**config.mk**
```make
export PLATFORM = ihp-sg13g2
export DESIGN_NAME = alu_seq_flat
export DESIGN_NICKNAME = d
export VERILOG_FILES = /design/src/rtl/alu_seq_if.sv /design/src/rtl/alu_seq.sv /design/src/flat_wrapper.sv
export SDC_FILE = /design/constraint.sdc
export NUM_CORES = 1
export LEC_CHECK = 0
export ABC_CLOCK_PERIOD_IN_PS = 4200
export BUFFER_PORTS_ARGS = -buffer_cell sg13g2_buf_2
export CAP_MARGIN = 20
export CORE_ASPECT_RATIO = 1.75
export CORE_MARGIN = 30
export CORE_UTILIZATION = 36
export DETAILED_ROUTE_END_ITERATION = 10
export GPL_TIMING_DRIVEN = 0
export PLACE_DENSITY = 0.52
export SYNTH_ARGS = -nofsm -noshare
export SYNTH_HDL_FRONTEND = slang
export SYNTH_SLANG_ARGS = --single-unit
export TNS_END_PERCENT = 30
```
**constraint.sdc**
```tcl
create_clock -name clk -period 4.2 [get_ports clk]
set_input_delay 0.21 -clock clk [delete_from_list [all_inputs] [get_ports clk]]
set_output_delay 0.21 -clock clk [all_outputs]
set_load 0.01 [all_outputs]
```
**src/rtl/alu_seq_if.sv**
```systemverilog
// Handshake bundle between decode (master) and the sequential ALU (slave).
// Both sides use valid/ready: a transfer happens on a rising edge where valid and ready are both 1.
interface alu_seq_if #(
  parameter int WIDTH = 32
);
  logic             in_valid;
  logic             in_ready;
  logic [WIDTH-1:0] srcA;
  logic [WIDTH-1:0] srcB;
  logic [2:0]       alu_control;
  logic             out_valid;
  logic             out_ready;
  logic [WIDTH-1:0] alu_out;
  logic             alu_zero;
  logic             alu_compare;

  modport master (
    output in_valid, srcA, srcB, alu_control, out_ready,
    input  in_ready, out_valid, alu_out, alu_zero, alu_compare
  );

  modport slave (
    input  in_valid, srcA, srcB, alu_control, out_ready,
    output in_ready, out_valid, alu_out, alu_zero, alu_compare
  );
endinterface

```
**src/rtl/alu_seq.sv**
```systemverilog
// Multi-cycle ALU: add/sub/and/srl in one cycle, shift-add multiply over WIDTH cycles.
// Define ALU_SEQ_DIV_EN to add the restoring divider (divu/remu); otherwise those ops return 0.
module alu_seq #(
  parameter int WIDTH = 32
) (
  input  logic       clk,
  input  logic       reset,
  alu_seq_if.slave   bus,
  output logic [1:0] dbg_state
);
  localparam int SHW = $clog2(WIDTH);

  typedef enum logic [1:0] {
    IDLE = 2'd0,
    BUSY = 2'd1,
    DONE = 2'd2
  } state_t;

  state_t           state;
  logic [SHW-1:0]   cnt;
  logic [WIDTH-1:0] a_q;
  logic [WIDTH-1:0] b_q;
  logic [WIDTH-1:0] acc;
  logic [WIDTH-1:0] acc_next;
  logic [WIDTH-1:0] single_res;
  logic [WIDTH-1:0] iter_res;
  logic             is_iter;

`ifdef ALU_SEQ_DIV_EN
  logic [2:0]       op_q;
  logic [WIDTH-1:0] rem;
  logic [WIDTH-1:0] quot;
  logic [WIDTH:0]   trial;
  logic             ge;
  logic [WIDTH-1:0] rem_next;
  logic [WIDTH-1:0] quot_next;
`endif

  assign dbg_state    = state;
  assign bus.alu_zero = (bus.alu_out == '0);

  always_comb begin
    single_res = '0;
    case (bus.alu_control)
      3'b000:  single_res = bus.srcA + bus.srcB;
      3'b001:  single_res = bus.srcA - bus.srcB;
      3'b010:  single_res = bus.srcA & bus.srcB;
      3'b011:  single_res = bus.srcA >> bus.srcB[SHW-1:0];
      default: single_res = '0;
    endcase
  end

`ifdef ALU_SEQ_DIV_EN
  assign is_iter = (bus.alu_control == 3'b100) || (bus.alu_control == 3'b101) ||
                   (bus.alu_control == 3'b110);
`else
  assign is_iter = (bus.alu_control == 3'b100);
`endif

  // Multiply step: partial product A<<cnt when B[cnt] is set.
  assign acc_next = acc + (b_q[cnt] ? (a_q << cnt) : '0);

`ifdef ALU_SEQ_DIV_EN
  // Restoring divide, MSB first; ~cnt is WIDTH-1-cnt because WIDTH is a power of two.
  // A zero divisor naturally yields all-ones quotient and remainder == dividend.
  always_comb begin
    trial     = {rem, a_q[~cnt]};
    ge        = (trial >= {1'b0, b_q});
    rem_next  = ge ? (trial[WIDTH-1:0] - b_q) : trial[WIDTH-1:0];
    quot_next = {quot[WIDTH-2:0], ge};
  end

  always_comb begin
    iter_res = acc_next;
    case (op_q)
      3'b101:  iter_res = quot_next;
      3'b110:  iter_res = rem_next;
      default: iter_res = acc_next;
    endcase
  end
`else
  assign iter_res = acc_next;
`endif

  always_ff @(posedge clk) begin
    if (reset) begin
      state           <= IDLE;
      bus.in_ready    <= 1'b1;
      bus.out_valid   <= 1'b0;
      bus.alu_out     <= '0;
      bus.alu_compare <= 1'b0;
      cnt             <= '0;
      a_q             <= '0;
      b_q             <= '0;
      acc             <= '0;
`ifdef ALU_SEQ_DIV_EN
      op_q            <= '0;
      rem             <= '0;
      quot            <= '0;
`endif
    end else begin
      case (state)
        IDLE: begin
          if (bus.in_valid) begin
            bus.alu_compare <= (bus.srcA == bus.srcB);
            bus.in_ready    <= 1'b0;
            if (is_iter) begin
              a_q   <= bus.srcA;
              b_q   <= bus.srcB;
              acc   <= '0;
              cnt   <= '0;
`ifdef ALU_SEQ_DIV_EN
              op_q  <= bus.alu_control;
              rem   <= '0;
              quot  <= '0;
`endif
              state <= BUSY;
            end else begin
              bus.alu_out   <= single_res;
              bus.out_valid <= 1'b1;
              state         <= DONE;
            end
          end
        end
        BUSY: begin
          cnt  <= cnt + 1'b1;
          acc  <= acc_next;
`ifdef ALU_SEQ_DIV_EN
          rem  <= rem_next;
          quot <= quot_next;
`endif
          // Last iteration: the counter wraps to 0 as we leave BUSY.
          if (&cnt) begin
            bus.alu_out   <= iter_res;
            bus.out_valid <= 1'b1;
            state         <= DONE;
          end
        end
        DONE: begin
          if (bus.out_ready) begin
            bus.out_valid <= 1'b0;
            bus.in_ready  <= 1'b1;
            state         <= IDLE;
          end
        end
        default: begin
          state         <= IDLE;
          bus.in_ready  <= 1'b1;
          bus.out_valid <= 1'b0;
        end
      endcase
    end
  end
endmodule

```
**src/flat_wrapper.sv**
```systemverilog
// flat-port wrapper written by rule: the top's interface ports become plain ports
module alu_seq_flat 
#(
  parameter int WIDTH = 32
)
  (clk, reset, dbg_state, bus_in_valid, bus_srcA, bus_srcB, bus_alu_control, bus_out_ready, bus_in_ready, bus_out_valid, bus_alu_out, bus_alu_zero, bus_alu_compare);
  alu_seq_if #(.WIDTH(WIDTH)) bus_i ();
  input  logic clk;
  input  logic reset;
  output logic [1:0] dbg_state;
  input wire logic [$bits(bus_i.in_valid)-1:0] bus_in_valid;
  input wire logic [$bits(bus_i.srcA)-1:0] bus_srcA;
  input wire logic [$bits(bus_i.srcB)-1:0] bus_srcB;
  input wire logic [$bits(bus_i.alu_control)-1:0] bus_alu_control;
  input wire logic [$bits(bus_i.out_ready)-1:0] bus_out_ready;
  output wire logic [$bits(bus_i.in_ready)-1:0] bus_in_ready;
  output wire logic [$bits(bus_i.out_valid)-1:0] bus_out_valid;
  output wire logic [$bits(bus_i.alu_out)-1:0] bus_alu_out;
  output wire logic [$bits(bus_i.alu_zero)-1:0] bus_alu_zero;
  output wire logic [$bits(bus_i.alu_compare)-1:0] bus_alu_compare;
  assign bus_i.in_valid = bus_in_valid;
  assign bus_i.srcA = bus_srcA;
  assign bus_i.srcB = bus_srcB;
  assign bus_i.alu_control = bus_alu_control;
  assign bus_i.out_ready = bus_out_ready;
  assign bus_in_ready = bus_i.in_ready;
  assign bus_out_valid = bus_i.out_valid;
  assign bus_alu_out = bus_i.alu_out;
  assign bus_alu_zero = bus_i.alu_zero;
  assign bus_alu_compare = bus_i.alu_compare;
  alu_seq #(.WIDTH(WIDTH)) u_core (.clk(clk), .reset(reset), .bus(bus_i), .dbg_state(dbg_state));
endmodule
```
Word level (Yosys, flattened, before mapping) --
Cells that the tools add are included.
Operators by class: add/subtract/negate cells 4, $lt $le $gt $ge 1, eq/ne operators 12, shift-type cells 2, muxes and demuxes 27, bitwise logic cells 2, reduce and logical (&&, ||, !) cells 12
Operators by type and width (number):
- 2-to-1 mux 32 bit | 6
- case mux 32 bit (2 select lines) | 2
- case mux 32 bit (4 select lines) | 1
- adder 32 bit | 2
- AND 32 bit | 1
- == test 32 bit | 1
- logical NOT 32 bit | 1
- left shift 32 x 5 -> 32 bit | 1
- >> shifter 32 x 5 -> 32 bit | 1
- subtractor 32 bit | 1
- AND reduction 3 bit | 4
- 2-to-1 mux 5 bit | 2
- case mux 5 bit (2 select lines) | 1
- 2-to-1 mux 2 bit | 4
- AND reduction 4 bit | 2
- 2-to-1 mux 1 bit | 7
- == test 3 x 2 -> 1 bit (second input constant) | 2
- less-than comparator 5 x 6 -> 1 bit (second input constant) | 1
- inequality test 2 bit (second input constant) | 3
- case mux 1 bit (3 select lines) | 2
- case mux 2 bit (3 select lines) | 1
- adder 5 x 1 -> 5 bit (second input constant) | 1
- binary-select mux 1 bit (select 5 bit) | 1
- AND reduction 5 bit | 1
- other kinds (10) | 11
Word-level totals: flip-flop bits (word level) 138, bits of input ports 71, output and inout port bits 38, word-level logic and storage cells 69

Depth between registers and ports, before layout --
Gate-level depths: netlist of the first run.
word-level depth 6, gate-level depth with buffers 24, gate-level depth less buffers 17

Least setup slack after synthesis of the first run --
Ideal clock, no wire load.
kind register to register, start reg u_core.cnt[0], end reg, netlist name u_core.bus.alu_out[20], library setup time 123 ps, arrival 2780 ps, required time 4077 ps, slack 1297 ps, cell stages (with the launch flop) 23, buffers on the path 5, period minus slack after synthesis 2903 ps, path through dfrbpq_1 > buf_8 > buf_16 > mux4_1 > and3_2 > buf_8 > o21ai_1 > xor2_1 > nor4_1 > a221oi_1 > or4_1 > a21o_1 > buf_4 > a21o_2 > o21ai_1 > a221oi_1 > a21o_1 > buf_4 > a221oi_1 > nand3_1 > xor2_1 > o21ai_1 > o21ai_1
Between the ends: longest elaborated chain between the ends 6, elaborated cells on any way between the ends 10, classes of those cells add/sub (1); eq/ne (1); shift (1); mux (5); reduce/logical (2)
RTL lines:
- start, declared | line alu_seq.sv:20 | logic [SHW-1:0] cnt;
- start signal, assigned | line alu_seq.sv:126 | cnt <= cnt + 1'b1;
- binary-select mux 1 bit (select 5 bit) | line alu_seq.sv:61 | assign acc_next = acc + (b_q[cnt] ? (a_q << cnt) : '0);
- 2-to-1 mux 1 bit (not written as such) | line alu_seq.sv:61
- 2-to-1 mux 32 bit | line alu_seq.sv:61
- adder 32 bit | line alu_seq.sv:61
- 2-to-1 mux 32 bit | line alu_seq.sv:133 | if (&cnt) begin
- case mux 32 bit (2 select lines) | line alu_seq.sv:102 | case (state)
Several ways; a longest one is shown, not always the timed one. The select of a mux whose other input is x is not followed. A chain may end at the register's enable or synchronous reset.

Worst setup path after layout of the first run --
start reg u_core.cnt[0], end reg u_core.acc[30]
Between the ends: longest elaborated chain between the ends 5, elaborated cells on any way between the ends 6, classes of those cells add/sub (1); shift (1); mux (4)
RTL lines:
- binary-select mux 1 bit (select 5 bit) | line alu_seq.sv:61
- 2-to-1 mux 1 bit (not written as such) | line alu_seq.sv:61
- 2-to-1 mux 32 bit * | line alu_seq.sv:61
- adder 32 bit * | line alu_seq.sv:61
- case mux 32 bit (2 select lines) * | line alu_seq.sv:102
- end signal, assigned | line alu_seq.sv:127 | acc <= acc_next;
- end, declared | line alu_seq.sv:23 | logic [WIDTH-1:0] acc;
Every way passes the cells marked *; elsewhere a longest branch is shown, timed or not. The select of a mux whose other input is x is not followed.

==> flow_summary.toml, run 1 <==
[status]
outcome = "complete, but fails checks"
violations = "max-fanout violations"

[power]
power_density_mw_per_mm2 = 152
leakage_nw = 3090
irDropWorstVdd_uv = 6880

[timing]
final_max_slew_viol_count = 0
setup_viol = 0
finalCriticalPeriod_ns = 4.00
finClkSkew_ns = 0.0222
drv_fanout = 1
worstMarginPinSlew_ns = 0.581
relSlewSlack_pct = 76.8
hold_viol_final = 0
rsz0062_at_grt = "no"
fin_crit_sh_pct = 95.1
fin_hold_ws_ns = 0.118
fmax_ghz = 0.250

[worst_hold_path]
hold_class = "in -> reg"

[synthesis]
synth_area_leader_cell = "dfrbpq_1"
synth_top_area_share_pct = 22.9
synth_cell_types = 45
synthCells = 2301
yosysWarnings = 1
synth_ff_type = "dfrbpq_1"
synth_area_mm2 = 0.0295
synthTopCellsByArea = "dfrbpq_1, nand2_1, mux2_1, a21oi_1, mux4_1"
ys_top_cells_by_count = "nand2_1, a21oi_1, buf_1"
synth.yosys.seq_area_share_pct = 22.9
post-synth-top-count-cell = "nand2_1"
synth-seq-cells = 138
synth_area_per_cell_um2 = 12.8

[job]
maxCapViolCount = 0

[floorplanning]
ios = 109
start_util_pct = 36.1
dieHeight_um = 439
die-area_mm2 = 0.121
nWellTaps = 0
core_area_mm2 = 0.0816
die_x_um = 276
rows = 100

[clock_network]
cts-buffers-inserted = 49
cts_max_level = 5
clk_pin_slew_worst_paths_ns = 0.02
clkSinkCount = 138
clockBufferDepth = 3
clk_latency_ns = 0.31
cts_tree = "built"
root_buffer = "buf_16"

[grt]
grt_use_total_pct = 11.4
grt_pass1_wl_um = 148000
grt_max_degree = 17
grt-ovfl-total = 0
antenna_found_initial = 0
grt_pass1_vias = 17500

[route]
via_per_inst = 7.00
route.vias.total = 18862
wl_per_cell_um = 39.7
routed_wl_um = 107000
ant_nets = 0
drcViolationCount = 0
dr.pass1.iters = 7
drt_iter0_drc = 1914

[place]
place.port_buffers = 45
hpwl_um = 92000
dp_cells = 2631
gp_congestion = 0.555
post_dp_cell_area_mm2 = 0.0320

[critical_path]
cp.required_ns = 4.38
crit_path_frequent_cell = "buf_8"
worst_setup_path_start_kind = "register"
max_stage_delay_ns = 0.26
crit_type = "reg -> reg"
crit_path_end_kind = "register"
path_max_fanout = 8
cp.arrival_ns = 4.18
slowest_stage = "mux4_1"

[finish]
syn2layout_area_growth_pct = 16.5
drive_gt1_share_pct = 9.12
nFillCells = 5310
instances_no_fill = 2696
diodes = 0
nets = 2759
stdcell_area_mm2 = 0.0344
==> metrics by stage <==
step	util, %	setup slack [ns]	total power, mW	setup TNS [ns]
after floorplan	-	1.30	2.52	0
after global placement	37.8	0.469	2.83	0
after detailed placement	39.2	-1.02	2.89	-27.95
after CTS	42.0	0.0176	5.21	0
after global routing	42.1	0.00944	5.37	0
final	42.1	0.204	5.22	0
==> repair_timing <==
action | in CTS | in global routing
hold buffers | 0 | 0
pin swaps | 5 | 5
setup buffers | 5 | 1
gates cloned | 0 | 0
gates resized for setup | 10 | 11
endpoints found under the setup margin | 51 | 22
==> logic make-up after synthesis <==
family                 Yosys count  synth area share [%]
AND/OR/NAND/NOR                910                  25.8
AO/OA/AOI/OAI                  569                  19.7
buffers and inverters          380                  11.3
multiplexers                   173                  13.8
flip-flops                     138                  22.9
XOR/XNOR                       130                  6.40
other                            1                0.0246
==> cell type report <==
class	count	area [um2]	area share (%)
multi-input cells	1782	19400	56.4
flip-flops and latches	138	6760	19.7
plain buffers	315	2980	8.68
clock buffers	49	2220	6.47
repair buffers	199	1600	4.65
tie cells	138	1000	2.91
inverters	65	365	1.06
clock inverters	10	54.4	0.158
==> registers in the layout, indices dropped and copies added (netlist names) <==
register	count
u_core.a_q	32
u_core.acc	32
u_core.b_q	32
u_core.bus.alu_out	32
u_core.cnt	5
u_core.dbg_state	2
u_core.bus.alu_compare	1
u_core.bus.in_ready	1
u_core.bus.out_valid	1
==> report_power, final <==
part           internal (mW)  switching (mW)  total (mW)
sequential              1.84          0.0204        1.86
clock                   1.70           0.626        2.32
combinational          0.399           0.637        1.04
total                   3.93            1.28        5.22
==> path summary, 6_finish.rpt <==
| check | startpoint | to | slack, ns | cells past startpoint |
|---|---|---|---|---|
| worst max-delay path | u_core.cnt[0] | u_core.acc[30] | 0.20 | 28 |
| worst min-delay path | bus_srcB[18] | u_core.b_q[18] | 0.12 | 3 |
| worst max register to register | u_core.cnt[0] | u_core.acc[30] | 0.20 | 28 |
| worst min register to register | u_core.b_q[21] | u_core.b_q[21] | 0.29 | 2 |
==> worst max-delay path, delay by kind of cell, from the launching register on <==
family | cells | cell delay (ns)
AO/OA/AOI/OAI | 7 | 1.09
XOR/XNOR | 1 | 0.12
buffers and inverters | 13 | 1.48
flip-flops | 1 | 0.18
multiplexers | 3 | 0.54
AND/OR/NAND/NOR | 4 | 0.44
==> placed cells by master, fill, tap and decap left out, types with 46 or more instances in the layout <==
cell        n
and2_1     55
nand3_1    70
nor2_1    198
dfrbpq_1  138
mux4_1     46
nand2b_1   48
a21oi_1   210
buf_2     103
a221oi_1   64
a22oi_1    65
buf_16     50
nand2_1   322
xnor2_1    79
mux2_1    126
o21ai_1   184
buf_1     350
xor2_1     51
inv_1      69
nor3_1     48
tiehi     138
nor2b_1    46
==> layer usage <==
| metal | GRT usage (%) | vias up | part of all wire (%) | routed length [um] |
|---|---|---|---|---|
| Metal5 | 0 | - | 0.11 | 113 |
| Metal4 | 3.50 | 16 | 15 | 15700 |
| Metal3 | 13.6 | 1218 | 34 | 36500 |
| Metal2 | 31.0 | 8916 | 51 | 54800 |
| Metal1 | - | 8712 | - | - |
No activity file was read; power rests on OpenSTA's default activity.
==> inputs of run 2 (changes only) <==
Settings changed: CELL_PAD_IN_SITES_DETAIL_PLACEMENT set to 1, CELL_PAD_IN_SITES_GLOBAL_PLACEMENT set to 1, PLACE_DENSITY 0.52 to 0.63.
==> flow_summary.toml, run 2 (same netlist as run 1, synthesis figures left out) <==
[timing]
final_max_slew_viol_count = 0
fin_hold_ws_ns = 0.112
drv_fanout = 1
finalCriticalPeriod_ns = 4.01
fin_crit_sh_pct = 95.4
fmax_ghz = 0.249
finClkSkew_ns = 0.0183
worstMarginPinSlew_ns = 0.655
setup_viol = 0
relSlewSlack_pct = 73.9
hold_viol_final = 0

[finish]
nFillCells = 6090
final_common_cell = "buf_1"
nets = 2764
post-route-util_pct = 42.2
multi_input_area_mm2 = 0.0194
seq_area_mm2 = 0.00676
diodes = 0
syn2layout_area_growth_pct = 16.7
drive_gt1_share_pct = 9.18
layout_common_cells = "buf_1, nand2_1, a21oi_1"

[floorplanning]
ios = 109
die_x_um = 276
dieHeight_um = 439
start_util_pct = 36.1
nWellTaps = 0
core_area_mm2 = 0.0816
die-area_mm2 = 0.121
rows = 100

[power]
p_sw_share_pct = 24.6
p_comb_share_pct = 20.1
power_density_mw_per_mm2 = 152
p_sw_mw = 1.29
leakage_nw = 2860
p_int_mw = 3.93
seq_power_share_pct = 35.6
p_total_mw = 5.22
irDropWorstVdd_uv = 9590
p_clk_share_pct = 44.3

[worst_hold_path]
hold_class = "in -> reg"
whs_path_depth = 3
hold-path-endpoint = "u_core.b_q[18]"
hp-start = "bus_srcB[18]"

[place]
gp_congestion = 0.541
place.port_buffers = 45
hpwl_um = 97300

[critical_path]
path_max_fanout = 8
cp.required_ns = 4.35
r2r_end = "u_core.bus.alu_out[29]"
rr_worst_depth = 28
crit_path_end_kind = "register"
slowest_stage = "mux4_1"
rrSetupSlack_ns = 0.19
r2r-start = "u_core.cnt[0]"
cp.arrival_ns = 4.16
worst_setup_path_start_kind = "register"
max_stage_delay_ns = 0.28
crit_path_frequent_cell = "buf_8"
crit_type = "reg -> reg"

[status]
violations = "max-fanout violations"
outcome = "complete, but fails checks"

[route]
wl_per_cell_um = 42.0
dr.pass1.iters = 5
route.vias.total = 19018
routed_wl_um = 113000
via_per_inst = 7.04
drt_iter0_drc = 1938
drcViolationCount = 0
ant_nets = 0

[grt]
grt_use_total_pct = 12.1
grt_max_degree = 17
grt_pass1_vias = 18156
grt-ovfl-total = 0
antenna_found_initial = 1
grt_pass1_wl_um = 158000

[clock_network]
cts-buffers-inserted = 49
clk_latency_ns = 0.30
cts_hold_buf = 0
cts_max_level = 5
cts_tree = "built"
clk_pin_slew_worst_paths_ns = 0.02
root_buffer = "buf_16"
clockBufferDepth = 3
clkSinkCount = 138

[job]
maxCapViolCount = 0
## run 2: cell count changes in the layout (fill, tap and decap cells not counted), sizes merged
cell  change
buf       +5
## run 2: area by class of cell
type	instances	area share, %
Timing Repair Buffer	204	4.81
Clock inverter	10	0.158
Sequential cell	138	19.6
Multi-Input combinational cell	1782	56.3
Tie cell	138	2.91
Buffer	315	8.67
Clock buffer	49	6.46
Inverter	65	1.06
## run 2: through the flow
step	cell area [um2]	TNS, ns	setup slack, ns	instances
floorplan	30500	0	1.30	2438
global placement	30900	0	0.381	2483
detailed placement	32000	-28.27	-1.07	2631
CTS	34300	0	0.0165	2694
global route	34400	-0.00991	-0.00991	2701
finish	34400	0	0.192	2701
## run 2: power groups by stage
stage	clock network [mW]	registers, mW	logic [mW]
6_report	2.31	1.86	1.05
5_1_grt	2.38	1.86	1.13
4_1_cts	2.32	1.86	1.04
3_5_place_dp	0	1.87	1.03
3_3_place_gp	0	1.87	0.967
2_1_floorplan	0	1.87	0.646
## run 2: worst max-delay path by stage
stage	startpoint	end	cells after the start
2_1_floorplan	u_core.cnt[0]	u_core.bus.alu_out[20]	22
3_3_place_gp	bus_srcA[8]	u_core.bus.alu_out[29]	20
3_5_place_dp	u_core.cnt[0]	u_core.acc[30]	27
4_1_cts	u_core.cnt[0]	u_core.bus.alu_out[29]	28
5_1_grt	u_core.cnt[0]	u_core.bus.alu_out[29]	29
6_report	u_core.cnt[0]	u_core.bus.alu_out[29]	28
## run 2: critical path, delay by kind of cell (launching register included)
kind                   cells  cell delay (ns)
flip-flops                 1             0.18
XOR/XNOR                   2             0.33
AND/OR/NAND/NOR            1             0.16
AO/OA/AOI/OAI              9             1.19
multiplexers               3             0.57
buffers and inverters     13             1.42
## run 2: per-layer routing
layer | routed length [um] | share of wire, % | global-route usage [%] | up-vias
Metal4 | 14800 | 13 | 3.22 | 19
Metal2 | 60500 | 53 | 33.7 | 9181
Metal3 | 38000 | 34 | 14.1 | 1075
Metal5 | 60 | 0.053 | 0 | -
Metal1 | - | - | - | 8743
## run 2: timing repair
item,CTS,global route
pin swaps,4,4
resized for setup,12,12
setup endpoints to repair,50,22
setup buffers,4,7
==> inputs of run 3 (changes only) <==
Settings changed: CELL_PAD_IN_SITES_DETAIL_PLACEMENT 1 to unset, CELL_PAD_IN_SITES_GLOBAL_PLACEMENT 1 to unset, CTS_CLUSTER_SIZE set to 7, PLACE_DENSITY 0.63 to 0.5.
==> flow_summary.toml, run 3 (same netlist as run 1, synthesis figures left out) <==
[critical_path]
crit_type = "reg -> reg"
worst_setup_path_start_kind = "register"
crit_path_frequent_cell = "buf_4"
cp.required_ns = 4.38
slowest_stage = "mux4_1"
cp_num_buf_inv = 13
rrSetupSlack_ns = 0.24
path_max_fanout = 8
cp_top_family = "buffers and inverters"
max_stage_delay_ns = 0.28
cp.arrival_ns = 4.15
crit_path_end_kind = "register"

[route]
ant_nets = 0
drcViolationCount = 0
dr.pass1.iters = 5
via_per_inst = 7.05
route.vias.total = 19027
drt_iter0_drc = 2006
detail_route.wirelength.metal2_um = 56100
metal3_length_um = 36800
routed_wl_um = 108000
wl_per_cell_um = 40.2
dr_wl_metal4_um = 15400

[timing]
worstMarginPinSlew_ns = 0.699
fmax_ghz = 0.252
relSlewSlack_pct = 72.1
final_max_slew_viol_count = 0
fin_crit_sh_pct = 94.3
rsz0062_at_grt = "no"
finClkSkew_ns = 0.0185
timing.final.ws_setup_ns = 0.237
drv_fanout = 1
hold_viol_final = 0
finalCriticalPeriod_ns = 3.96
setup_viol = 0

[status]
outcome = "complete, but fails checks"
violations = "max-fanout violations"

[clock_network]
clockBufferDepth = 3
root_buffer = "buf_16"
cts_hold_buf = 0
clk_pin_slew_worst_paths_ns = 0.02
cts-buffers-inserted = 49
cts_max_level = 5
clk_latency_ns = 0.30
clkSinkCount = 138
cts_tree = "built"

[floorplanning]
rows = 100
die-area_mm2 = 0.121
core_area_mm2 = 0.0816
dieHeight_um = 439
nWellTaps = 0
start_util_pct = 36.1
ios = 109
die_x_um = 276

[finish]
drive_gt1_share_pct = 9.19
diodes = 0
final_common_cell = "buf_1"
post-route-util_pct = 42.1
syn2layout_area_growth_pct = 16.7
nets = 2762
layout_common_cells = "buf_1, nand2_1, a21oi_1"
stdcell_area_mm2 = 0.0344

[grt]
grt_pass1_wl_um = 150000
grt_max_degree = 17
grt-ovfl-total = 0
grt_pass1_vias = 17439
antenna_found_initial = 1
grt_use_total_pct = 11.5

[place]
dp_slack_ns = -1.06
gp_congestion = 0.546
hpwl_um = 92900
post_dp_cell_area_mm2 = 0.0320
place.port_buffers = 45

[job]
maxCapViolCount = 0

[power]
power_density_mw_per_mm2 = 152
irDropWorstVdd_uv = 4860
leakage_nw = 3110
p_total_mw = 5.22

[worst_hold_path]
hold_class = "in -> reg"
==> run 3: repair_timing <==
action	4_1_cts	5_1_grt
resized for setup	12	12
setup buffers	4	5
pin swaps	4	7
setup endpoints to repair	51	21
==> run 3: per-stage QoR <==
stage	hold slack, ns	setup TNS (ns)	cells
2_1_floorplan	0.277	0	2438
3_3_place_gp	0.287	0	2483
3_5_place_dp	0.293	-28.38	2631
4_1_cts	0.0321	0	2694
5_1_grt	0.0381	0	2699
6_report	0.119	0	2699
==> run 3: final timing paths <==
check / from / to / cells after the start
max reg2reg: u_core.cnt[1] / u_core.bus.alu_out[28] / 27
min: bus_srcA[13] / u_core.a_q[13] / 3
max: u_core.cnt[1] / u_core.bus.alu_out[28] / 27
min reg2reg: u_core.b_q[12] / u_core.b_q[12] / 2
==> run 3: worst register-to-register path, stage delays in order, from the launching register on <==
cell and delay [ns]:
dfrbpq_1 0.17, buf_4 0.09, buf_8 0.07, buf_2 0.15, buf_8 0.12, buf_4 0.13, buf_8 0.10, buf_4 0.13
buf_4 0.13, buf_4 0.15, mux4_1 0.20, mux4_1 0.28, nand2_1 0.10, and2_1 0.10, buf_1 0.08, buf_1 0.12
buf_1 0.23, nor2_1 0.22, or2_1 0.16, buf_8 0.08, nand4_1 0.05, o21ai_1 0.07, or2_2 0.14, o21ai_1 0.17
xnor2_1 0.18, xnor2_1 0.16, a221oi_1 0.17, nand2b_1 0.10
==> run 3: metal layers <==
metal / part of all wire, % / global-route usage (%)
Metal5: 0.065 / 0
Metal2: 52 / 31.7
Metal4: 14 / 3.23
Metal3: 34 / 13.6
==> run 3: report_power, final <==
part           internal [mW]  switching, mW
registers               1.84         0.0207
logic                  0.400          0.640
clock network           1.69          0.626
total                   3.93           1.29
==> run 3: area by class of cell <==
class / instances / area, um2
fill: 5246 / 47200
multi-input combinational: 1782 / 19400
clock buffer: 49 / 2220
buffer: 315 / 2980
inverter: 65 / 365
clock inverter: 10 / 54.4
sequential: 138 / 6760
tie: 138 / 1000
timing repair buffer: 202 / 1630
